## config.mk

```make
export PLATFORM = asap7
export DESIGN_NAME = led_bank
export DESIGN_NICKNAME = d
export VERILOG_FILES = /design/src/rtl/led_bank.sv
export SDC_FILE = /design/constraint.sdc
export NUM_CORES = 1
export LEC_CHECK = 0
export ABC_AREA = 1
export BUFFER_PORTS_ARGS = -buffer_cell BUFx3_ASAP7_75t_R
export CAP_MARGIN = 20
export CORE_MARGIN = 1
export CORE_UTILIZATION = 35
export CORNER = BC
export DETAILED_ROUTE_END_ITERATION = 6
export SLEW_MARGIN = 20
export SYNTH_ARGS = -nofsm -noshare
export SYNTH_HDL_FRONTEND = slang
export SYNTH_SLANG_ARGS = --single-unit
```

## constraint.sdc

```tcl
# times in ps, capacitances in fF
create_clock -name i_clock -period 170 [get_ports i_clock]
set_clock_uncertainty 20 [all_clocks]
set_input_delay 8.5 -clock i_clock [delete_from_list [all_inputs] [get_ports i_clock]]
set_output_delay 8.5 -clock i_clock [all_outputs]
set_load 3 [all_outputs]
```

## src/rtl/led_bank.sv

```systemverilog
// led_bank: per-channel LED driver (OFF / ON / BLINK / PWM) with a shared blink prescaler.
// Define LED_BANK_PWM_EN to build mode 11 as PWM; without it mode 11 behaves as ON.
module led_bank #(
  parameter int CHANNELS = 4,
  parameter int PRESCALE = 4,
  parameter int PWM_BITS = 4,
  localparam int CH_W = (CHANNELS > 1) ? $clog2(CHANNELS) : 1
) (
  input  logic                i_clock,
  input  logic                i_reset,
  input  logic                i_wr_en,
  input  logic [CH_W-1:0]     i_wr_ch,
  input  logic [1:0]          i_wr_mode,
  input  logic [PWM_BITS-1:0] i_wr_duty,
  output logic [CHANNELS-1:0] o_led,
  output logic                o_tick,
  output logic                o_gnd
);

  localparam int PS_W = (PRESCALE > 1) ? $clog2(PRESCALE) : 1;
  localparam logic [PS_W-1:0] PS_MAX = PS_W'(PRESCALE - 1);

  typedef enum logic [1:0] {
    MODE_OFF   = 2'b00,
    MODE_ON    = 2'b01,
    MODE_BLINK = 2'b10,
    MODE_PWM   = 2'b11
  } mode_e;

  logic [CHANNELS-1:0][1:0] mode_q, mode_d;
  logic [PS_W-1:0]          presc_q, presc_d;
  logic                     tick_q, tick_d;
  logic                     blink_q, blink_d;
  logic [CHANNELS-1:0]      led_q, led_d;
  logic                     wrap_s;

`ifdef LED_BANK_PWM_EN
  logic [CHANNELS-1:0][PWM_BITS-1:0] duty_q, duty_d;
  logic [PWM_BITS-1:0]               pwm_q, pwm_d;
`else
  logic unused_duty;
  assign unused_duty = ^i_wr_duty;
`endif

  assign wrap_s = (presc_q == PS_MAX);

  // Channel configuration writes and shared counters; channels >= CHANNELS never match.
  always_comb begin
    mode_d = mode_q;
`ifdef LED_BANK_PWM_EN
    duty_d = duty_q;
    pwm_d  = pwm_q + 1'b1;
`endif
    for (int c = 0; c < CHANNELS; c++) begin
      if (i_wr_en && (i_wr_ch == CH_W'(c))) begin
        mode_d[c] = i_wr_mode;
`ifdef LED_BANK_PWM_EN
        duty_d[c] = i_wr_duty;
`endif
      end else begin
        mode_d[c] = mode_q[c];
      end
    end
    if (wrap_s) begin
      presc_d = '0;
    end else begin
      presc_d = presc_q + 1'b1;
    end
    tick_d  = wrap_s;
    blink_d = blink_q ^ wrap_s;
  end

  // Per-channel LED decode from the state held before the edge.
  always_comb begin
    led_d = '0;
    for (int c = 0; c < CHANNELS; c++) begin
      case (mode_q[c])
        MODE_OFF:   led_d[c] = 1'b0;
        MODE_ON:    led_d[c] = 1'b1;
        MODE_BLINK: led_d[c] = blink_q;
        MODE_PWM: begin
`ifdef LED_BANK_PWM_EN
          led_d[c] = (pwm_q < duty_q[c]);
`else
          led_d[c] = 1'b1;
`endif
        end
        default:    led_d[c] = 1'b0;
      endcase
    end
  end

  // State registers; reset wins over a simultaneous write.
  always_ff @(posedge i_clock) begin
    if (i_reset) begin
      mode_q  <= '0;
      presc_q <= '0;
      tick_q  <= 1'b0;
      blink_q <= 1'b0;
      led_q   <= '0;
`ifdef LED_BANK_PWM_EN
      duty_q  <= '0;
      pwm_q   <= '0;
`endif
    end else begin
      mode_q  <= mode_d;
      presc_q <= presc_d;
      tick_q  <= tick_d;
      blink_q <= blink_d;
      led_q   <= led_d;
`ifdef LED_BANK_PWM_EN
      duty_q  <= duty_d;
      pwm_q   <= pwm_d;
`endif
    end
  end

  assign o_led  = led_q;
  assign o_tick = tick_q;
  assign o_gnd  = 1'b0;

endmodule

```

==> impl_metrics.json <==
{
  "insertedDiodeCount": 0,
  "m4WireLength_um": 11,
  "post_route_cells_drive_above_1_share_pct": 46.6,
  "place.detailed.instances": 131,
  "drt_first_iter_violations": 2,
  "max_cap_violations": 0,
  "number_of_cells_produced_by_synthesis": 84,
  "grt_pass1_wl_um": 313,
  "setup.worst_path.start": "presc_q[0]",
  "hold_path.startpoint": "i_wr_mode[0]",
  "synthDistinctLibCells": 18,
  "status": "finished, final reports clean",
  "power.density_cell_area_mw_per_mm2": 18400,
  "top_layer_used": "M5",
  "die_area_um2": 58.8,
  "synth_compound_gate_area_share_pct": 21.8,
  "ff_latch_count_synth": 16,
  "grt_remaining_overflow": 0,
  "cp-end-kind": "flop",
  "synth-adder-area-share_pct": 0,
  "yosys.area_share.xor_xnor_pct": 0,
  "detail-route-antenna-nets": 0,
  "report.power.total_mw": 0.274,
  "min_path_type": "in2reg",
  "cts_post_setup_buffers_inserted": 0,
  "cts_tree": "done",
  "finish.cell_count_without_fillers": 158,
  "quantity_of_i_o_buffers_inserted_on_ports": 11,
  "synth_sequential_area_ratio_pct": 41.5,
  "leakage_power_nw": 8.68,
  "syn-cell-area_um2": 11.3,
  "clock_sinks": 16,
  "top_level_ports": 17,
  "fin_tns_setup_ps": 0,
  "grt_pass1_vias": 769,
  "cts_resizes": 0,
  "worstPathMaxFanout": 3,
  "post_synth_and_or_nand_nor_area_fraction_pct": 24.9,
  "pin_count_of_the_biggest_net_entering_global_routing": 9,
  "cts_inserted_buffers": 3,
  "global_route_usage_over_all_layers_pct": 4.33,
  "setup_repair_after_global_routing_missed_its_margin": "no",
  "dr_wl_m3_um": 91,
  "die-width_um": 7.67,
  "cts_h_tree_depth": 1,
  "design.core.area_um2": 30.3,
  "initial_core_util_pct": 37.1,
  "ir_drop_v": 0.00735,
  "routabilityCongestion": 0.457,
  "timing.final.crit_share_pct": 76.5,
  "drt_pre_antenna_iters": 3,
  "rows": 20,
  "critPathRequiredTime_ps": 176,
  "clk_transition_reported_paths_ps": 19,
  "clk_path_buf_depth": 2,
  "synth_comb_area_leader": "simple AND/OR/NAND/NOR gates",
  "place.detailed.hpwl_um": 113,
  "fp.dieH_um": 7.67,
  "final_max_slew_viol_count": 0,
  "wl_m2_um": 63,
  "clock_latency_ps": 31,
  "worst_slew_margin_rel_pct": 84.1,
  "drc_errors": 0,
  "max_clock_freq_mhz": 7690,
  "critPathArrivalTime_ps": 136,
  "setup.worst_path.class": "reg2reg",
  "post_drt_via_cell_ratio": 4.42,
  "tightestPinTransition_ps": 51.0,
  "postSynthNetCount": 95,
  "final_period_minus_worst_setup_slack_ps": 130,
  "yosysWarnings": 1,
  "holdBufCountCts": 24,
  "synth_top_area_cell": "DFFHQNx1_ASAP7_75t_R",
  "cp-start-kind": "flop",
  "timing.final.hold_violations": 0,
  "fin_nets": 131,
  "setup_viol": 0,
  "synth_top_cell_area_share_pct": 41.5,
  "regToRegStartpoint": "presc_q[0]",
  "routed-via-count": 698,
  "cts_root_buf": "BUFx2_ASAP7_75t_R",
  "syn2layout_area_growth_pct": 32.5,
  "worst_hold_margin_ps": 0.826,
  "finish.utilization_pct": 49.2,
  "top_post_synthesis_cells_by_area": "DFFHQNx1_ASAP7_75t_R 41%, AOI21x1_ASAP7_75t_R 8.3%, OAI21x1_ASAP7_75t_R 8.3%",
  "routed_wirelength_um": 176,
  "post_synth.cell_area_avg_um2": 0.134,
  "avgRoutedWirePerCell_um": 1.11
}
## synth_stat cells
master / instances
DFFHQNx1_ASAP7_75t_R: 16
INVx1_ASAP7_75t_R: 14
AOI21x1_ASAP7_75t_R: 8
OAI21x1_ASAP7_75t_R: 8
NOR2x1_ASAP7_75t_R: 6
NAND2x1_ASAP7_75t_R: 4
NAND3x1_ASAP7_75t_R: 4
NOR2x2_ASAP7_75t_R: 4
OA21x2_ASAP7_75t_R: 4
AND2x2_ASAP7_75t_R: 3
INVx2_ASAP7_75t_R: 3
AO21x1_ASAP7_75t_R: 2
BUFx2_ASAP7_75t_R: 2
BUFx6f_ASAP7_75t_R: 2
INVx3_ASAP7_75t_R: 1
NAND2x2_ASAP7_75t_R: 1
NAND3x2_ASAP7_75t_R: 1
TIELOx1_ASAP7_75t_R: 1
## metal layers
metal	track usage (%)	vias up
M1	-	323
M2	8.06	342
M3	9.06	26
M4	1.13	7
M5	2.89	0
M6	0	0
M7	0	-
## state kept, by name, summed over array words and instances, names as in the netlist
signal / flops
mode_q: 8
o_led: 4
presc_q: 2
blink_q: 1
o_tick: 1
## metrics by stage
step	setup WS [ps]	instance area [µm²]
3_3_place_gp	46.2	12.9
5_1_grt	35.1	14.9
3_5_place_dp	44.7	12.9
2_1_floorplan	47.8	11.3
6_report	40.0	14.9
4_1_cts	40.0	14.9
## cell usage in the layout (no fill, tap or decap)
cell type             count
AND2x2_ASAP7_75t_R        3
AO21x1_ASAP7_75t_R        2
AOI21x1_ASAP7_75t_R       8
BUFx2_ASAP7_75t_R        27
BUFx3_ASAP7_75t_R        11
DFFHQNx1_ASAP7_75t_R     16
INVx1_ASAP7_75t_R        14
INVx2_ASAP7_75t_R         3
INVx3_ASAP7_75t_R         1
NAND2x1_ASAP7_75t_R       4
NAND2x2_ASAP7_75t_R       1
NAND3x1_ASAP7_75t_R       4
NAND3x2_ASAP7_75t_R       1
NOR2x1_ASAP7_75t_R        6
NOR2x2_ASAP7_75t_R        4
OA21x2_ASAP7_75t_R        4
OAI21x1_ASAP7_75t_R       8
TIELOx1_ASAP7_75t_R       1
## critical path: stages (launching register included)
cell	delay (ps)
DFFHQNx1_ASAP7_75t_R	47
INVx1_ASAP7_75t_R	15
AO21x1_ASAP7_75t_R	20
AOI21x1_ASAP7_75t_R	9
BUFx2_ASAP7_75t_R	15
## area by class of cell
type / count / area, µm²
Clock buffer: 3 / 0.219
Fill cell: 180 / 15.4
Tap cell: 40 / 1.17
Sequential cell: 16 / 4.67
Multi-Input combinational cell: 45 / 5.25
Timing Repair Buffer: 35 / 2.71
Tie cell: 1 / 0.0437
Inverter: 18 / 0.860
## kinds of logic (layout without fill, tap and decap cells)
family | count (synthesis) | count (layout)
flops | 16 | 16
other cells | 1 | 1
simple gates | 23 | 23
compound gates | 22 | 22
buf+inv | 22 | 56
## final timing paths
check / endpoint / slack (ps) / cells past startpoint
worst max-delay path: blink_q / 40 / 4
worst min-delay path: mode_q[6] / 0.8 / 5
worst max register to register: blink_q / 40 / 4
worst min register to register: presc_q[1] / 19 / 1
## where the power goes
part           leakage [nW]  internal [mW]  switching, mW
registers              2.62          0.150        0.00509
logic                  5.93         0.0230         0.0305
clock network         0.130         0.0241         0.0417
total                  8.68          0.197         0.0773
Note: power is estimated with default switching activity, not from simulation.
